[config.mk]
export PLATFORM = asap7
export DESIGN_NAME = time_set_multi
export DESIGN_NICKNAME = d
export VERILOG_FILES = /design/src/rtl/time_set_multi.sv
export SDC_FILE = /design/constraint.sdc
export NUM_CORES = 1
export LEC_CHECK = 0
export ABC_AREA = 1
export BUFFER_PORTS_ARGS = -buffer_cell BUFx2_ASAP7_75t_R
export CORE_UTILIZATION = 45
export CORNER = TC
export CTS_CLUSTER_SIZE = 14
export DETAILED_ROUTE_END_ITERATION = 10
export PLACE_DENSITY = 0.67
export SLEW_MARGIN = 20
export SYNTH_ARGS = -nofsm -noshare
export SYNTH_HDL_FRONTEND = slang
export SYNTH_SLANG_ARGS = --single-unit
[constraint.sdc]
# times in ps, capacitances in fF
create_clock -name MCLK -period 341 [get_ports MCLK]
set_clock_uncertainty 15 [all_clocks]
set_input_delay 85.25 -clock MCLK [delete_from_list [all_inputs] [get_ports MCLK]]
set_output_delay 85.25 -clock MCLK [all_outputs]
set_load 5 [all_outputs]
[src/rtl/time_set_multi.sv]
// Time-set editor: captures the running time, edits one digit at a time from
// debounced buttons with auto-repeat, and pulses commit with the edited value.
module time_set_multi #(
  parameter int                              NUM_DIGITS   = 4,
  parameter int                              DIGIT_W      = 4,
  parameter logic [NUM_DIGITS*DIGIT_W-1:0]   MAX_VALUES   = 16'h5959,
  parameter bit                              WRAP         = 1'b1,
  parameter int                              REPEAT_DELAY = 50_000_000,
  parameter int                              REPEAT_RATE  = 10_000_000
) (
  input  logic                              MCLK,
  input  logic                              RESET,
  input  logic                              enable,
  input  logic                              inc,
  input  logic                              dec,
  input  logic                              left,
  input  logic                              right,
  input  logic [NUM_DIGITS*DIGIT_W-1:0]     cur_digits,
  output logic [NUM_DIGITS*DIGIT_W-1:0]     edit_digits,
  output logic [$clog2(NUM_DIGITS)-1:0]     location,
  output logic                              editing,
  output logic                              commit
);
  // state  | meaning
  // IDLE   | not editing, waiting for enable
  // LOAD   | one cycle, captured (clamped) time on display, cursor leftmost
  // EDIT   | buttons act on the digit under the cursor
  // COMMIT | one-cycle commit pulse, edit_digits holds the final value

  localparam int LOC_W   = $clog2(NUM_DIGITS);
  localparam int CNT_TOP = (REPEAT_DELAY > REPEAT_RATE) ? REPEAT_DELAY : REPEAT_RATE;
  localparam int CNT_W   = $clog2(CNT_TOP + 1);

  typedef enum logic [1:0] {IDLE, LOAD, EDIT, COMMIT} state_t;
  state_t state, state_nxt;

  logic inc_q, dec_q, left_q, right_q;
  logic rpt_act;
  logic [CNT_W-1:0] rpt_cnt;

  logic act, inc_only, dec_only, inc_press, dec_press, left_press, right_press;
  logic move_l, move_r, rpt_tc, step_up, step_dn;
  logic [LOC_W-1:0] sel;
  logic [DIGIT_W-1:0] dig_val, dig_max, dig_new;
  logic [NUM_DIGITS*DIGIT_W-1:0] load_val;

  always_ff @(posedge MCLK or posedge RESET) begin
    if (RESET) state <= IDLE;
    else       state <= state_nxt;
  end

  always_comb begin
    state_nxt = state;
    case (state)
      IDLE:    if (enable) state_nxt = LOAD;
      LOAD:    state_nxt = EDIT;
      EDIT:    if (!enable) state_nxt = COMMIT;
      COMMIT:  state_nxt = IDLE;
      default: state_nxt = IDLE;
    endcase
  end

  assign editing = (state == LOAD) || (state == EDIT);
  assign commit  = (state == COMMIT);

  always_ff @(posedge MCLK or posedge RESET) begin
    if (RESET) begin
      inc_q   <= 1'b0;
      dec_q   <= 1'b0;
      left_q  <= 1'b0;
      right_q <= 1'b0;
    end else begin
      inc_q   <= inc;
      dec_q   <= dec;
      left_q  <= left;
      right_q <= right;
    end
  end

  // Buttons only act in EDIT while enable is still high; the exit cycle is ignored.
  assign act         = (state == EDIT) && enable;
  assign inc_only    = inc & ~dec;
  assign dec_only    = dec & ~inc;
  assign inc_press   = inc_only & ~inc_q;
  assign dec_press   = dec_only & ~dec_q;
  assign left_press  = left & ~left_q;
  assign right_press = right & ~right_q;
  assign move_l      = act & left_press & ~right_press & (location != '0);
  assign move_r      = act & right_press & ~left_press & (location != LOC_W'(NUM_DIGITS - 1));
  assign rpt_tc      = rpt_act && (rpt_cnt == '0);
  assign step_up     = act & inc_only & (inc_press | (inc_q & rpt_tc));
  assign step_dn     = act & dec_only & (dec_press | (dec_q & rpt_tc));

  always_ff @(posedge MCLK or posedge RESET) begin
    if (RESET) begin
      rpt_act <= 1'b0;
      rpt_cnt <= '0;
    end else if (!act || !(inc_only || dec_only) || move_l || move_r) begin
      rpt_act <= 1'b0;
      rpt_cnt <= '0;
    end else if (inc_press || dec_press) begin
      rpt_act <= 1'b1;
      rpt_cnt <= CNT_W'(REPEAT_DELAY - 1);
    end else if (rpt_act) begin
      if (rpt_cnt == '0) rpt_cnt <= CNT_W'(REPEAT_RATE - 1);
      else               rpt_cnt <= rpt_cnt - 1'b1;
    end
  end

  // Cursor 0 is the leftmost digit, which is the most significant index.
  assign sel     = LOC_W'(NUM_DIGITS - 1) - location;
  assign dig_val = edit_digits[sel*DIGIT_W +: DIGIT_W];
  assign dig_max = MAX_VALUES[sel*DIGIT_W +: DIGIT_W];

  always_comb begin
    dig_new = dig_val;
    if (step_up) begin
      if (dig_val >= dig_max) dig_new = WRAP ? '0 : dig_max;
      else                    dig_new = dig_val + 1'b1;
    end else if (step_dn) begin
      if (dig_val == '0)      dig_new = WRAP ? dig_max : '0;
      else                    dig_new = dig_val - 1'b1;
    end
  end

  always_comb begin
    load_val = '0;
    for (int i = 0; i < NUM_DIGITS; i++) begin
      if (cur_digits[i*DIGIT_W +: DIGIT_W] > MAX_VALUES[i*DIGIT_W +: DIGIT_W])
        load_val[i*DIGIT_W +: DIGIT_W] = MAX_VALUES[i*DIGIT_W +: DIGIT_W];
      else
        load_val[i*DIGIT_W +: DIGIT_W] = cur_digits[i*DIGIT_W +: DIGIT_W];
    end
  end

  // Capture happens on the IDLE->LOAD edge so the value is already shown during LOAD.
  always_ff @(posedge MCLK or posedge RESET) begin
    if (RESET) begin
      edit_digits <= '0;
      location    <= '0;
    end else if (state == IDLE && enable) begin
      edit_digits <= load_val;
      location    <= '0;
    end else begin
      if (step_up || step_dn) edit_digits[sel*DIGIT_W +: DIGIT_W] <= dig_new;
      if (move_l)      location <= location - 1'b1;
      else if (move_r) location <= location + 1'b1;
    end
  end

endmodule

[asap7_excerpts/config.mk]
# From asap7/config.mk (excerpt)
# A value set with ?= is a default, which the design's own settings replace.
export DONT_USE_CELLS          = *x1p*_ASAP7* *xp*_ASAP7*
export DONT_USE_CELLS          += SDF* ICG*
export IO_PLACER_H             ?= M4
export IO_PLACER_V             ?= M5
export PLACE_DENSITY ?= 0.60
export MIN_ROUTING_LAYER       ?= M2
export MIN_CLK_ROUTING_LAYER   ?= M4
export MAX_ROUTING_LAYER       ?= M7
[asap7_excerpts/tech.lef]
# From asap7/lef/asap7_tech_1x_201209.lef (excerpt)
LAYER M2
  TYPE ROUTING ;
  DIRECTION HORIZONTAL ;
  WIDTH 0.018 ;
  PITCH 0.045 0.036 ;
END M2
LAYER M3
  TYPE ROUTING ;
  DIRECTION VERTICAL ;
  PITCH 0.036 ;
  WIDTH 0.018 ;
END M3
LAYER M4
  TYPE ROUTING ;
  DIRECTION HORIZONTAL ;
  PITCH 0.048 ;
  WIDTH 0.024 ;
END M4
LAYER M5
  TYPE ROUTING ;
  DIRECTION VERTICAL ;
  PITCH 0.048 ;
  WIDTH 0.024 ;
END M5
LAYER M6
  TYPE ROUTING ;
  DIRECTION HORIZONTAL ;
  PITCH 0.064 ;
  WIDTH 0.032 ;
END M6
LAYER M7
  TYPE ROUTING ;
  DIRECTION VERTICAL ;
  PITCH 0.064 ;
  WIDTH 0.032 ;
  TYPE ROUTING ;
  DIRECTION VERTICAL ;
END M7
# From asap7/lef/asap7sc7p5t_28_R_1x_220121a.lef (excerpt)
SITE asap7sc7p5t
  CLASS CORE ;
  SIZE 0.054 BY 0.270 ;
END asap7sc7p5t
[asap7_excerpts/setRC.tcl]
# From asap7/setRC.tcl (excerpt)
# kohm/um and fF/um, for estimates until the routed wires are extracted.
set_layer_rc -layer M2 -resistance 4.62311E-02 -capacitance 1.84542E-01
set_layer_rc -layer M3 -resistance 3.63251E-02 -capacitance 1.53955E-01
set_layer_rc -layer M4 -resistance 2.03083E-02 -capacitance 1.89434E-01
set_layer_rc -layer M5 -resistance 1.93005E-02 -capacitance 1.71593E-01
set_layer_rc -layer M6 -resistance 1.18619E-02 -capacitance 1.76146E-01
set_layer_rc -layer M7 -resistance 1.25311E-02 -capacitance 1.47030E-01
set_wire_rc -signal -resistance 3.23151E-02 -capacitance 1.73323E-01
set_wire_rc -clock -resistance 5.13971E-02 -capacitance 1.44549E-01
[asap7_excerpts/cells.lib]
/* Parts of the Liberty data used for synthesis and timing (excerpt, values as in the source). It
   holds, for a selection of cell families, the type with the most instances after synthesis of run
   1. It also covers part of the worst setup path after synthesis of run 1. Some of that path's arcs
   have their delay table, in full. Of an arc's conditions, only those that set its delay on the
   path are kept. The other tables are samples, cut to their first index points. Units and nominal
   conditions, the same in each file, are given once. Other cells, attributes and tables are
   omitted. */
/* asap7/lib/NLDM/asap7sc7p5t_AO_RVT_TT_nldm_211120.lib.gz */
library (asap7sc7p5t_AO_RVT_TT_nldm_211120) {
  delay_model : table_lookup;
  capacitive_load_unit (1,ff);
  leakage_power_unit : "1pW";
  time_unit : "1ps";
  voltage_unit : "1V";
  nom_temperature : 25;
  nom_voltage : 0.7;
  operating_conditions (PVT_0P7V_25C) {
    process : 1;
    temperature : 25;
    voltage : 0.7;
  }
  cell (AOI21x1_ASAP7_75t_R) {
    area : 0.11664;
    leakage_power () {
      value : 126.959;
    }
    pin (Y) {
      direction : output;
      function : "(!A1 * !B) + (!A2 * !B)";
    }
    pin (A1) {
      direction : input;
      capacitance : 1.11252;
    }
    pin (A2) {
      direction : input;
      capacitance : 0.963289;
    }
    pin (B) {
      direction : input;
      capacitance : 1.13437;
    }
  }
}
/* asap7/lib/NLDM/asap7sc7p5t_INVBUF_RVT_TT_nldm_220122.lib.gz */
library (asap7sc7p5t_INVBUF_RVT_TT_nldm_211120) {
  cell (INVx1_ASAP7_75t_R) {
    area : 0.04374;
    leakage_power () {
      value : 51.1588;
    }
    pin (Y) {
      direction : output;
      function : "!A";
    }
    pin (A) {
      direction : input;
      capacitance : 0.619928;
    }
  }
}
/* asap7/lib/NLDM/asap7sc7p5t_OA_RVT_TT_nldm_211120.lib.gz */
library (asap7sc7p5t_OA_RVT_TT_nldm_211120) {
  lu_table_template (delay_template_7x7_x1) {
    variable_1 : input_net_transition;
    variable_2 : total_output_net_capacitance;
  }
  cell (OAI21x1_ASAP7_75t_R) {
    area : 0.11664;
    pin (Y) {
      direction : output;
      function : "(!A1 * !A2) + (!B)";
      timing () {
        related_pin : "B";
        timing_sense : negative_unate;
        timing_type : combinational;
        when : "(!A1 * A2)";
        cell_rise (delay_template_7x7_x1) {
          index_1 ("5, 10, 20, 40, 80, 160, 320");
          index_2 ("0.72, 1.44, 2.88, 5.76, 11.52, 23.04, 46.08");
          values ( \
            "5.88369, 7.38164, 10.3578, 16.1743, 27.6714, 50.6539, 96.2304", \
            "7.60253, 9.22537, 12.1412, 17.976, 29.5605, 52.441, 97.9558", \
            "10.0604, 12.2765, 15.8883, 21.7398, 33.3176, 56.1454, 101.611", \
            "13.3827, 16.5399, 21.5145, 29.0774, 40.9278, 63.4128, 109.339", \
            "17.9001, 22.2885, 29.1687, 39.7426, 55.1024, 79.0053, 123.973", \
            "23.9921, 30.0369, 39.4875, 54.3169, 75.889, 107.361, 154.853", \
            "32.6278, 40.5544, 53.4187, 73.6242, 103.975, 147.918, 211.22" \
          );
        }
      }
    }
    pin (A1) {
      direction : input;
      capacitance : 1.1124;
    }
    pin (A2) {
      direction : input;
      capacitance : 0.952497;
    }
    pin (B) {
      direction : input;
      capacitance : 1.25069;
    }
  }
}
/* asap7/lib/NLDM/asap7sc7p5t_SEQ_RVT_TT_nldm_220123.lib */
library (asap7sc7p5t_SEQ_RVT_TT_nldm_220123) {
  power_lut_template (passive_power_template_7x1) {
    variable_1 : input_transition_time;
  }
  cell (DFFASRHQNx1_ASAP7_75t_R) {
    area : 0.37908;
    leakage_power () {
      value : 288.555;
    }
    pin (QN) {
      direction : output;
      function : "IQN";
    }
    pin (CLK) {
      direction : input;
      capacitance : 0.462899;
      internal_power () {
        when : "(!D * !RESETN * !SETN * !QN)";
        rise_power (passive_power_template_7x1) {
          index_1 ("5, 10, 20");
          values ( \
            "0.267014, 0.264108, 0.259228" \
          );
        }
      }
    }
    pin (D) {
      direction : input;
      capacitance : 0.561679;
    }
    pin (RESETN) {
      direction : input;
      capacitance : 0.73979;
    }
    pin (SETN) {
      direction : input;
      capacitance : 1.07945;
    }
    ff (IQN,IQNN) {
      clear : "!SETN";
      clocked_on : "CLK";
      next_state : "!D";
      preset : "!RESETN";
    }
  }
}
/* asap7/lib/NLDM/asap7sc7p5t_SIMPLE_RVT_TT_nldm_211120.lib.gz */
library (asap7sc7p5t_SIMPLE_RVT_TT_nldm_211120) {
  lu_table_template (delay_template_7x7_x1) {
    variable_1 : input_net_transition;
    variable_2 : total_output_net_capacitance;
  }
  cell (NAND2x1_ASAP7_75t_R) {
    area : 0.08748;
    leakage_power () {
      value : 91.2355;
    }
    pin (Y) {
      direction : output;
      function : "(!A) + (!B)";
    }
    pin (A) {
      direction : input;
      capacitance : 0.990183;
    }
    pin (B) {
      direction : input;
      capacitance : 0.990331;
    }
  }
  cell (NOR2x1_ASAP7_75t_R) {
    area : 0.08748;
    leakage_power () {
      value : 82.0628;
    }
    pin (Y) {
      direction : output;
      function : "(!A * !B)";
    }
    pin (A) {
      direction : input;
      capacitance : 1.00136;
    }
    pin (B) {
      direction : input;
      capacitance : 1.01718;
    }
  }
  cell (NOR2x2_ASAP7_75t_R) {
    area : 0.1458;
    pin (Y) {
      direction : output;
      function : "(!A * !B)";
      timing () {
        related_pin : "A";
        timing_sense : negative_unate;
        timing_type : combinational;
        cell_fall (delay_template_7x7_x1) {
          index_1 ("5, 10, 20, 40, 80, 160, 320");
          index_2 ("1.44, 2.88, 5.76, 11.52, 23.04, 46.08, 92.16");
          values ( \
            "8.76278, 11.2455, 16.0231, 25.4734, 44.2764, 81.7924, 156.787", \
            "10.4477, 12.9059, 17.7242, 27.2258, 45.9804, 83.4659, 158.431", \
            "13.5865, 16.426, 21.2654, 30.7164, 49.3939, 86.9304, 161.945", \
            "18.053, 21.9103, 27.9938, 37.7915, 56.8479, 94.0475, 168.771", \
            "24.284, 29.2631, 37.7358, 50.7992, 71.1425, 108.77, 183.167", \
            "32.8852, 39.7277, 51.1371, 69.0059, 96.1744, 137.75, 212.391", \
            "44.9719, 53.9471, 69.1675, 93.7369, 130.099, 186.405, 269.296" \
          );
        }
      }
    }
    pin (A) {
      direction : input;
      capacitance : 1.93079;
    }
    pin (B) {
      direction : input;
      capacitance : 2.05083;
    }
  }
}
The excerpt's cells in the synthesized netlist of run 1 --
Instances and area:
- INVx1 | number 66, area of all instances 2.887 µm²
- NAND2x1 | number 59, area of all instances 5.161 µm²
- NOR2x1 | number 59, area of all instances 5.161 µm²
- DFFASRHQNx1 | number 51, area of all instances 19.333 µm²
- AOI21x1 | number 42, area of all instances 4.899 µm²
- OAI21x1 | number 35, area of all instances 4.082 µm²
- NOR2x2 | number 4, area of all instances 0.583 µm²
- types not in the excerpt (29) | number 160, area of all instances 18.342 µm²
- all cells | number 476, area of all instances 60.449 µm²

Worst setup path after synthesis of run 1, arc by arc --
OpenSTA, ideal clock, no wires.
Start of the path: path type flip-flop to flip-flop, launch clock arrival 0.0 ps
Arc by arc:
- DFFASRHQNx1 | timing arc CLK to QN, edges rise to fall, slew at the input 0.0 ps, fanout 4, output load 3.61 fF, cell delay 68.9 ps
- NAND2x2 | timing arc A to Y, edges fall to rise, slew at the input 42.8 ps, fanout 4, output load 3.07 fF, cell delay 26.4 ps
- NOR2x1 | timing arc A to Y, edges rise to fall, slew at the input 27.9 ps, fanout 4, output load 4.17 fF, cell delay 28.2 ps
- NAND2x2 | timing arc B to Y, edges fall to rise, slew at the input 35.9 ps, fanout 2, output load 2.88 fF, cell delay 21.5 ps
- NOR2x2 | timing arc A to Y, edges rise to fall, slew at the input 26.1 ps, fanout 2, output load 3.33 fF, cell delay 18.9 ps
- NAND2x2 | timing arc B to Y, edges fall to rise, slew at the input 20.2 ps, fanout 2, output load 1.97 fF, cell delay 14.8 ps
- NOR2x1 | timing arc B to Y, edges rise to fall, slew at the input 17.9 ps, fanout 1, output load 0.95 fF, cell delay 12.1 ps
- OAI21x1 | timing arc A2 to Y, edges fall to rise, slew at the input 19.6 ps, fanout 3, output load 3.57 fF, cell delay 25.5 ps
- NAND2x2 | timing arc B to Y, edges rise to fall, slew at the input 41.1 ps, fanout 6, output load 4.76 fF, cell delay 21.3 ps
- BUFx6f | timing arc A to Y, edges fall to fall, slew at the input 25.5 ps, fanout 10, output load 7.95 fF, cell delay 26.6 ps
- AOI21x1 | timing arc A2 to Y, edges fall to rise, slew at the input 14.1 ps, fanout 3, output load 2.92 fF, cell delay 21.3 ps
- AOI21x1 | timing arc A2 to Y, edges rise to fall, slew at the input 36.5 ps, fanout 1, output load 1.25 fF, cell delay 15.4 ps
- OAI21x1 | timing arc B to Y, edges fall to rise, slew at the input 23.6 ps, fanout 1, output load 0.56 fF, cell delay 10.1 ps
End of the path: data arrival time 311.0 ps, required time 300.2 ps, slack -10.9 ps

==> impl_metrics.env, run 1 <==
export IMPL_status="complete, but fails checks"
export IMPL_violations="setup timing"
export IMPL_cts_buffer_depth=2
export IMPL_drc=0
export IMPL_finalHoldViolCount=0
export IMPL_async_flop_share_pct=100
export IMPL_cts_buffers=5
export IMPL_cp_end_kind="flip-flop"
export IMPL_cp_arrival_ps=373
export IMPL_pre_cts_slack_ps=-14.7
export IMPL_first_pass_iters=4
export IMPL_ys_types=36
export IMPL_grt_pass1_vias=4510
export IMPL_clock_sinks=51
export IMPL_setup_viol=9
export IMPL_cp_max_fo=7
export IMPL_io_buffer_count=42
export IMPL_power_leakage_nw=70.8
export IMPL_fin_nets=688
export IMPL_rows=42
export IMPL_clock_latency_ps=61
export IMPL_hpwlAfterDp_mm=1.04
export IMPL_synth_area_leaders="DFFASRHQNx1, NAND2x1, NOR2x1, AOI21x1, OAI21x1"
export IMPL_start_util_pct=46.1
export IMPL_num_antenna_cells=0
export IMPL_post_route_period_util_pct=102
export IMPL_fin_cells=750
export IMPL_vdd_drop_max_uv=6010
export IMPL_die_width_um=13.6
export IMPL_criticalPathCategory="flip-flop to flip-flop"
export IMPL_track_usage_pct=8.99
export IMPL_drive_gt1_share_pct=39.0
export IMPL_vias=4717
export IMPL_dpl_cell_count=732
export IMPL_power_total_mw=1.13
export IMPL_power_density_nw_per_um2=14400
export IMPL_cap_violations=0
export IMPL_synth_ff_type="DFFASRHQNx1"
export IMPL_postLayoutCellArea_sq_um=78.4
export IMPL_path_cells="NAND2x2, NOR2x2, NAND2x2, NOR2x2, NAND2x2, NOR2x1, OAI21x1, NAND2x2, BUFx6f, AOI21x1, NAND2x1, OAI21x1"
export IMPL_ios=43
export IMPL_drt_wl_total_mm=1.29
export IMPL_cts_tree="built"
export IMPL_netlist_instances=476
export IMPL_worst_pin_slew_ps=117
export IMPL_wire_per_inst_um=1.71
export IMPL_viasPerCell=6.29
export IMPL_grt_max_degree=26
export IMPL_synth_seq_area_share_pct=32.0
export IMPL_path_delay_family="simple AND/OR/NAND/NOR gates"
export IMPL_worst_slack_ps=-6.74
export IMPL_clock_tree_root_cell="BUFx4"
export IMPL_netlist_area_sq_um=60.4
export IMPL_layout_min_cycle_time_ps=348
export IMPL_place_area_sq_um=75.3
export IMPL_gp_congestion=0.578
export IMPL_grt_overflow=0
export IMPL_hold_path_class="primary input to flip-flop"
export IMPL_fp_dieH_um=13.6
export IMPL_cp_common_cell="NAND2x2"
export IMPL_yosys_warnings=1
export IMPL_rsz0062_at_grt="true"
export IMPL_cp_slowest_cell="DFFASRHQNx1"
export IMPL_avgSynthCellArea_sq_um=0.127
export IMPL_htreeDepth=2
export IMPL_final_util_pct=59.8
export IMPL_grt_pass1_wl_mm=2.11
export IMPL_synth_top_area_share_pct=32.0
export IMPL_fmax_ghz=2.88
export IMPL_ant_nets=0
export IMPL_startpoint_type="flip-flop"
export IMPL_die_area_sq_um=185
export IMPL_yosys_area_top_type="DFFASRHQNx1"
export IMPL_relSlewSlack_pct=63.4
export IMPL_clk_pin_slew_ps=29
export IMPL_syn_to_final_growth_pct=29.6
export IMPL_core_sq_um=131
export IMPL_cpPeakStageDelay_ps=80
export IMPL_yosys_register_bits=51
export IMPL_crit_required_ps=366
export IMPL_drt_iter0_drc=82
export IMPL_timing_critical_path_buf_inv=1
export IMPL_slew_violations=0
[report_power, final]
part           leakage, nW  internal, mW  switching [mW]
Clock                 1.52        0.0635          0.0590
Sequential            7.96         0.179          0.0339
Combinational         61.3         0.344           0.450
[cell usage after synthesis (2+ instances only)]
cell / instances
AO21x2: 4
AO21x1: 15
INVx3: 3
AND2x2: 15
DFFASRHQNx1: 51
BUFx4f: 2
OA211x2: 2
AO22x2: 3
OAI21x1: 35
AND3x1: 15
OR3x1: 8
AOI211x1: 8
INVx2: 6
XNOR2x2: 3
AOI21x1: 42
INVx1: 66
NOR3x1: 2
OR2x2: 2
NAND2x2: 13
NAND3x1: 3
OA21x2: 17
OAI22x1: 9
NOR2x1: 59
XOR2x2: 11
BUFx6f: 8
NOR2x2: 4
BUFx2: 3
NAND2x1: 59
[sequential cells by signal, indices dropped and copies added (netlist names)]
register,flops
state,2
dec_q,1
left_q,1
location,2
edit_digits,16
right_q,1
rpt_cnt,26
inc_q,1
rpt_act,1
[worst register-to-register path: stages (launching register included)]
cell	delay (ps)
DFFASRHQNx1	80
NAND2x2	24
NOR2x2	18
NAND2x2	16
NOR2x2	17
NAND2x2	17
NOR2x1	13
OAI21x1	25
NAND2x2	22
BUFx6f	29
AOI21x1	24
NAND2x1	17
OAI21x1	11
[logic make-up (layout without fill, tap and decap cells)]
| group | after synthesis | after routing | share of synthesized area (%) |
|---|---|---|---|
| XOR/XNOR | 14 | 14 | 3.71 |
| other | 1 | 51 | 0.0724 |
| AO/OA/AOI/OAI | 135 | 135 | 26.2 |
| buffers and inverters | 89 | 229 | 8.54 |
| flip-flops | 51 | 51 | 32.0 |
| AND/OR/NAND/NOR | 186 | 186 | 29.5 |
[per-layer routing]
metal | vias up | track usage (%) | routed length (um)
M3 | 259 | 18.3 | 638
M2 | 2566 | 21.1 | 495
M1 | 1860 | - | -
M7 | - | 0 | 0
M4 | 32 | 2.61 | 124
M6 | 0 | 0 | 0
M5 | 0 | 1.68 | 28
[repair_timing]
item,in CTS,in global routing
cloned,2,0
pin swaps,5,15
setup endpoints to repair,31,42
resized for setup,18,13
hold buffers,0,0
setup buffers,6,3
[stage by stage]
step           hold WS, ps  TNS [ps]
3_5_place_dp          57.0      -249
2_1_floorplan         46.6     -33.8
5_1_grt               3.38      -358
4_1_cts               6.80     -17.6
6_report              8.98     -26.5
3_3_place_gp          56.1      -154
[cell usage in the layout, fill, tap and decap left out, drive strengths merged, types with 3 or more instances in the layout]
cell       count
AND2          15
AO22           3
DFFASRHQN     51
BUF          152
NAND3          3
AOI211         8
NOR2          63
OAI22          9
OAI21         35
OA21          17
OR3            8
TIEHI         51
AO21          19
XNOR2          3
XOR2          11
INV           77
NAND2         72
AOI21         42
AND3          17
[cell type report]
type,instances,area [sq um]
sequential,51,19.3
fill,711,52.7
multi-input combinational,335,36.8
inverter,76,3.67
tap,84,2.45
clock buffer,8,1.12
timing repair inverter,1,0.0583
tie,51,2.23
timing repair buffer,144,12.7
[final timing paths]
check	startpoint	end	slack [ps]	depth (start not counted)
setup / recovery	rpt_cnt[11]	edit_digits[7]	-7	12
hold / removal	left	left_q	9	1
setup reg to reg	rpt_cnt[11]	edit_digits[7]	-7	12
hold reg to reg	rpt_cnt[25]	rpt_cnt[25]	56	2
max in group asynchronous	RESET	rpt_cnt[17]	202	3
min in group asynchronous	RESET	state[1]	28	2
Note: power is estimated with default switching activity, not from simulation.
==> inputs of run 2 (changes only) <==
==> constraint.sdc (replaced) <==
# times in ps, capacitances in fF
create_clock -name MCLK -period 310 [get_ports MCLK]
set_clock_uncertainty 15 [all_clocks]
set_input_delay 62 -clock MCLK [delete_from_list [all_inputs] [get_ports MCLK]]
set_output_delay 62 -clock MCLK [all_outputs]
set_load 5 [all_outputs]
==> run 2 against run 1 <==
The run still ends with setup timing unresolved. Die area is the same. Non-clock buffer count grew 9. Wire length shrank 1.0%. Combinational power grew 15%. Sequential power grew 9.9%.
==> impl_metrics.env, run 2 (same netlist as run 1, synthesis figures left out) <==
export IMPL_hold_path_class="primary input to flip-flop"
export IMPL_clock_latency_ps=60
export IMPL_worst_slack_ps=-33.8
export IMPL_status="complete, but fails checks"
export IMPL_layout_min_cycle_time_ps=344
export IMPL_rows=42
export IMPL_first_pass_iters=3
export IMPL_cts_buffer_depth=2
export IMPL_cap_violations=0
export IMPL_criticalPathCategory="flip-flop to flip-flop"
export IMPL_drt_m2_wl_um=448
export IMPL_biggestRegsByFlops="rpt_cnt x26, edit_digits x16"
export IMPL_cp_arrival_ps=370
export IMPL_track_usage_pct=8.78
export IMPL_vdd_drop_max_uv=6470
export IMPL_relSlewSlack_pct=71.7
export IMPL_path_cells="BUFx6f, BUFx3, NAND2x1, AOI21x1, NOR2x2, NOR2x1, XOR2x2, AND3x1, AOI21x1, OAI21x1"
export IMPL_start_util_pct=46.1
export IMPL_core_sq_um=131
export IMPL_routed_top_layer="M5"
export IMPL_layout_commonest_cell="BUFx3"
export IMPL_largest_reg_flops=26
export IMPL_gp_congestion=0.549
export IMPL_drive_gt1_share_pct=41.5
export IMPL_clk_pin_slew_ps=27
export IMPL_power_leakage_nw=73.0
export IMPL_pre_cts_slack_ps=-46.3
export IMPL_num_antenna_cells=0
export IMPL_ios=43
export IMPL_final_util_pct=60.8
export IMPL_die_width_um=13.6
export IMPL_fmax_ghz=2.91
export IMPL_htreeDepth=2
export IMPL_wl_m3_um=712
export IMPL_drt_wl_total_mm=1.27
export IMPL_holdWs_ps=6.58
export IMPL_dr_wl_m4_um=80
export IMPL_cp_end_kind="flip-flop"
export IMPL_cts_buffers=5
export IMPL_slew_violations=0
export IMPL_setup_viol=35
export IMPL_fp_dieH_um=13.6
export IMPL_drc=0
export IMPL_cp_common_cell="AOI21x1"
export IMPL_post_route_period_util_pct=111
export IMPL_viasPerCell=6.19
export IMPL_die_area_sq_um=185
export IMPL_place_area_sq_um=76.2
export IMPL_violations="setup timing"
export IMPL_rsz0062_at_grt="true"
export IMPL_syn_to_final_growth_pct=31.8
export IMPL_clock_sinks=51
export IMPL_cp_slowest_cell="DFFASRHQNx1"
export IMPL_drt_iter0_drc=61
export IMPL_vias=4684
export IMPL_top_register="rpt_cnt"
export IMPL_timing_critical_path_buf_inv=2
export IMPL_hpwlAfterDp_mm=1.05
export IMPL_fillers=717
export IMPL_path_delay_family="simple AND/OR/NAND/NOR gates"
export IMPL_grt_pass1_vias=4637
export IMPL_finalHoldViolCount=0
export IMPL_crit_required_ps=336
export IMPL_power_density_nw_per_um2=15600
export IMPL_fin_tns_setup_ps=-654
export IMPL_multi_input_area_sq_um=37.5
export IMPL_cpPeakStageDelay_ps=79
export IMPL_seq_area_sq_um=19.3
export IMPL_grt_overflow=0
export IMPL_wire_per_inst_um=1.68
export IMPL_cts_tree="built"
export IMPL_grt_max_degree=52
export IMPL_worst_pin_slew_ps=90.5
export IMPL_cp_max_fo=9
export IMPL_io_buffer_count=42
export IMPL_startpoint_type="flip-flop"
export IMPL_final_cell_mix="BUFx3, INVx1, NAND2x1, DFFASRHQNx1, TIEHIx1"
export IMPL_clock_tree_root_cell="BUFx4"
export IMPL_grt_pass1_wl_mm=2.08
export IMPL_postLayoutCellArea_sq_um=79.7
export IMPL_ant_nets=0
export IMPL_fin_nets=696
-- run 2: area by class of cell --
type,count,share of cell area [%]
clock buffers,6,0.732
well taps,84,3.07
clock inverters,1,0.0915
repair buffers,153,17.3
inverters,76,4.68
multi-input cells,335,47.0
tie cells,51,2.80
flip-flops and latches,51,24.3
-- run 2: final timing paths --
path	start	endpoint	slack [ps]	cells after the start
hold reg to reg	rpt_cnt[25]	rpt_cnt[25]	57	2
min in group asynchronous	RESET	state[1]	9	3
setup reg to reg	location[0]	edit_digits[15]	-34	10
max in group asynchronous	RESET	dec_q	237	3
hold / removal	dec	dec_q	7	2
setup / recovery	location[0]	edit_digits[15]	-34	10
-- run 2: timing repair --
| action | in CTS | in global routing |
|---|---|---|
| pin swaps | 5 | 12 |
| setup buffers | 5 | 9 |
| hold endpoints to repair | 3 | 2 |
| gates resized for setup | 7 | 20 |
| setup endpoints to repair | 41 | 43 |
| hold buffers | 3 | 2 |
-- run 2: through the flow --
stage	power (mW)	std cells
global route	1.29	757
global placement	1.08	731
detailed placement	1.09	731
floorplan	0.896	526
finish	1.24	757
CTS	1.20	746
-- run 2: power breakdown --
group	switching (mW)	internal (mW)
sequential	0.0363	0.197
combinational	0.502	0.409
clock	0.0624	0.0340
total	0.601	0.641
-- run 2: layer usage --
metal / up-vias / track usage [%]
M1: 1875 / -
M2: 2581 / 18.4
M3: 190 / 20.2
M4: 38 / 1.87
M5: 0 / 1.77
M6: 0 / 0
M7: - / 0
==> inputs of run 3 (changes only) <==
- CTS_BUF_LIST: unset -> BUFx4_ASAP7_75t_R BUFx8_ASAP7_75t_R
==> run 3 against run 2 <==
The flow still finishes with violations (setup timing). First-iteration DRC count increased by 15%. Global-route usage unchanged. Count of clock-buffer cells in the layout unchanged. Clock power increased by 2.7%. Critical path depth unchanged. Core utilization about the same. Sequential cell count unchanged. Worst hold slack improved by 0.25 ps. Die area unchanged. Non-clock buffer count unchanged. Wire length decreased by 0.24%. Fmax increased by 0.11%.
==> impl_metrics.env, run 3 (same netlist as run 1, synthesis figures left out) <==
export IMPL_vias=4660
export IMPL_grt_max_degree=52
export IMPL_min_path_cells=2
export IMPL_die_width_um=13.6
export IMPL_hold_path_class="primary input to flip-flop"
export IMPL_wl_m3_um=712
export IMPL_rows=42
export IMPL_seq_area_sq_um=19.3
export IMPL_power_total_mw=1.24
export IMPL_fillers=717
export IMPL_power_density_nw_per_um2=15600
export IMPL_multi_input_area_sq_um=37.5
export IMPL_fin_cells=757
export IMPL_post_route_period_util_pct=111
export IMPL_gp_congestion=0.549
export IMPL_fmax_ghz=2.91
export IMPL_violations="setup timing"
export IMPL_viasPerCell=6.16
export IMPL_cp_end_kind="flip-flop"
export IMPL_drive_gt1_share_pct=41.5
export IMPL_grt_pass1_vias=4638
export IMPL_reg2reg_slack_ps=-33
export IMPL_worstReg2RegEnd="edit_digits[15]"
export IMPL_ant_nets=0
export IMPL_startpoint_type="flip-flop"
export IMPL_clock_tree_root_cell="BUFx4"
export IMPL_cts_tree="built"
export IMPL_grt_overflow=0
export IMPL_cts_buffer_depth=2
export IMPL_relSlewSlack_pct=71.7
export IMPL_setup_viol=35
export IMPL_clk_pin_slew_ps=27
export IMPL_fp_dieH_um=13.6
export IMPL_io_buffer_count=42
export IMPL_cap_violations=0
export IMPL_worst_pin_slew_ps=90.6
export IMPL_drt_m2_wl_um=448
export IMPL_status="complete, but fails checks"
export IMPL_grt_pass1_wl_mm=2.08
export IMPL_dr_wl_m4_um=77
export IMPL_biggestRegsByFlops="rpt_cnt x26, edit_digits x16"
export IMPL_core_sq_um=131
export IMPL_vdd_drop_max_uv=6490
export IMPL_final_cell_mix="BUFx3, INVx1, NAND2x1, DFFASRHQNx1, TIEHIx1"
export IMPL_criticalPathCategory="flip-flop to flip-flop"
export IMPL_cts_buffers=5
export IMPL_layout_commonest_cell="BUFx3"
export IMPL_holdPathEnd="dec_q"
export IMPL_drt_iter0_drc=70
export IMPL_htreeDepth=2
export IMPL_drt_wl_total_mm=1.27
export IMPL_hpwlAfterDp_mm=1.05
export IMPL_drc=0
export IMPL_wire_per_inst_um=1.68
export IMPL_cp_max_fo=9
export IMPL_r2r_cells=10
export IMPL_fin_tns_setup_ps=-643
export IMPL_worst_slack_ps=-33.4
export IMPL_slew_violations=0
export IMPL_power_leakage_nw=73.1
export IMPL_r2r_start="location[0]"
export IMPL_rsz0062_at_grt="true"
export IMPL_top_register="rpt_cnt"
export IMPL_first_pass_iters=3
export IMPL_cp_arrival_ps=369
export IMPL_ios=43
export IMPL_die_area_sq_um=185
export IMPL_clock_sinks=51
export IMPL_num_antenna_cells=0
export IMPL_fin_nets=696
export IMPL_finalHoldViolCount=0
export IMPL_clock_latency_ps=60
export IMPL_start_util_pct=46.1
export IMPL_track_usage_pct=8.78
export IMPL_syn_to_final_growth_pct=31.9
export IMPL_crit_required_ps=336
export IMPL_hold_start="dec"
export IMPL_layout_min_cycle_time_ps=343
export IMPL_dpl_cell_count=731
export IMPL_largest_reg_flops=26
export IMPL_holdWs_ps=6.82
==> run 3: cell count changes in the layout (fill, tap and decap cells not counted) <==
| cell | previous run | this run |
|---|---|---|
| BUFx2 | 47 | 46 |
| BUFx4 | 5 | 6 |
==> run 3: area by class of cell <==
class                      count  area share (%)
multi-input combinational    335            47.0
sequential                    51            24.3
timing repair buffer         153            17.3
inverter                      76            4.68
tap                           84            3.07
tie                           51            2.80
clock buffer                   6           0.768
clock inverter                 1          0.0915
==> run 3: power by group <==
group / total (mW) / internal (mW) / switching, mW
Combinational: 0.911 / 0.409 / 0.502
Sequential: 0.234 / 0.197 / 0.0363
Clock: 0.0991 / 0.0366 / 0.0626
Total: 1.24 / 0.643 / 0.601
==> run 3: worst max-delay path, cell delays in order (launching register included) <==
cell and delay, ps:
DFFASRHQNx1 79, BUFx6f 34, BUFx3 22, NAND2x1 13, AOI21x1 17, NOR2x2 22
NOR2x1 18, XOR2x2 34, AND3x1 26, AOI21x1 22, OAI21x1 19
==> run 3: layer usage <==
layer,global-route usage [%],vias up,share of wire (%)
M5,1.77,0,2.4
M6,0,0,0
M2,18.4,2569,35
M1,-,1875,-
M7,0,-,0
M3,20.2,178,56
M4,1.87,38,6.1
==> run 3: worst max-delay path by stage <==
stage	from	to	slack (ps)	cells past startpoint
after global placement	location[0]	edit_digits[5]	-39	12
after global routing	location[0]	edit_digits[15]	-46	11
after floorplan	rpt_cnt[1]	edit_digits[13]	-38	12
final	location[0]	edit_digits[15]	-33	10
after CTS	location[0]	edit_digits[13]	-34	11
after detailed placement	location[0]	edit_digits[5]	-46	12
==> run 3: timing repair <==
action                     4_1_cts  5_1_grt
hold buffers                     3        2
pin swaps                        5       12
resized for setup                7       20
setup buffers                    5        9
setup endpoints to repair       41       43
hold endpoints to repair         3        2
cloned                           0        0
==> run 3: through the flow <==
stage          setup WS (ps)  area [sq um]  utilization (%)
4_1_cts                -33.7          77.9             59.4
3_3_place_gp           -39.3          76.2             58.2
5_1_grt                -46.1          79.7             60.8
3_5_place_dp           -46.3          76.2             58.2
6_report               -33.4          79.7             60.8
2_1_floorplan          -37.6          63.7                -
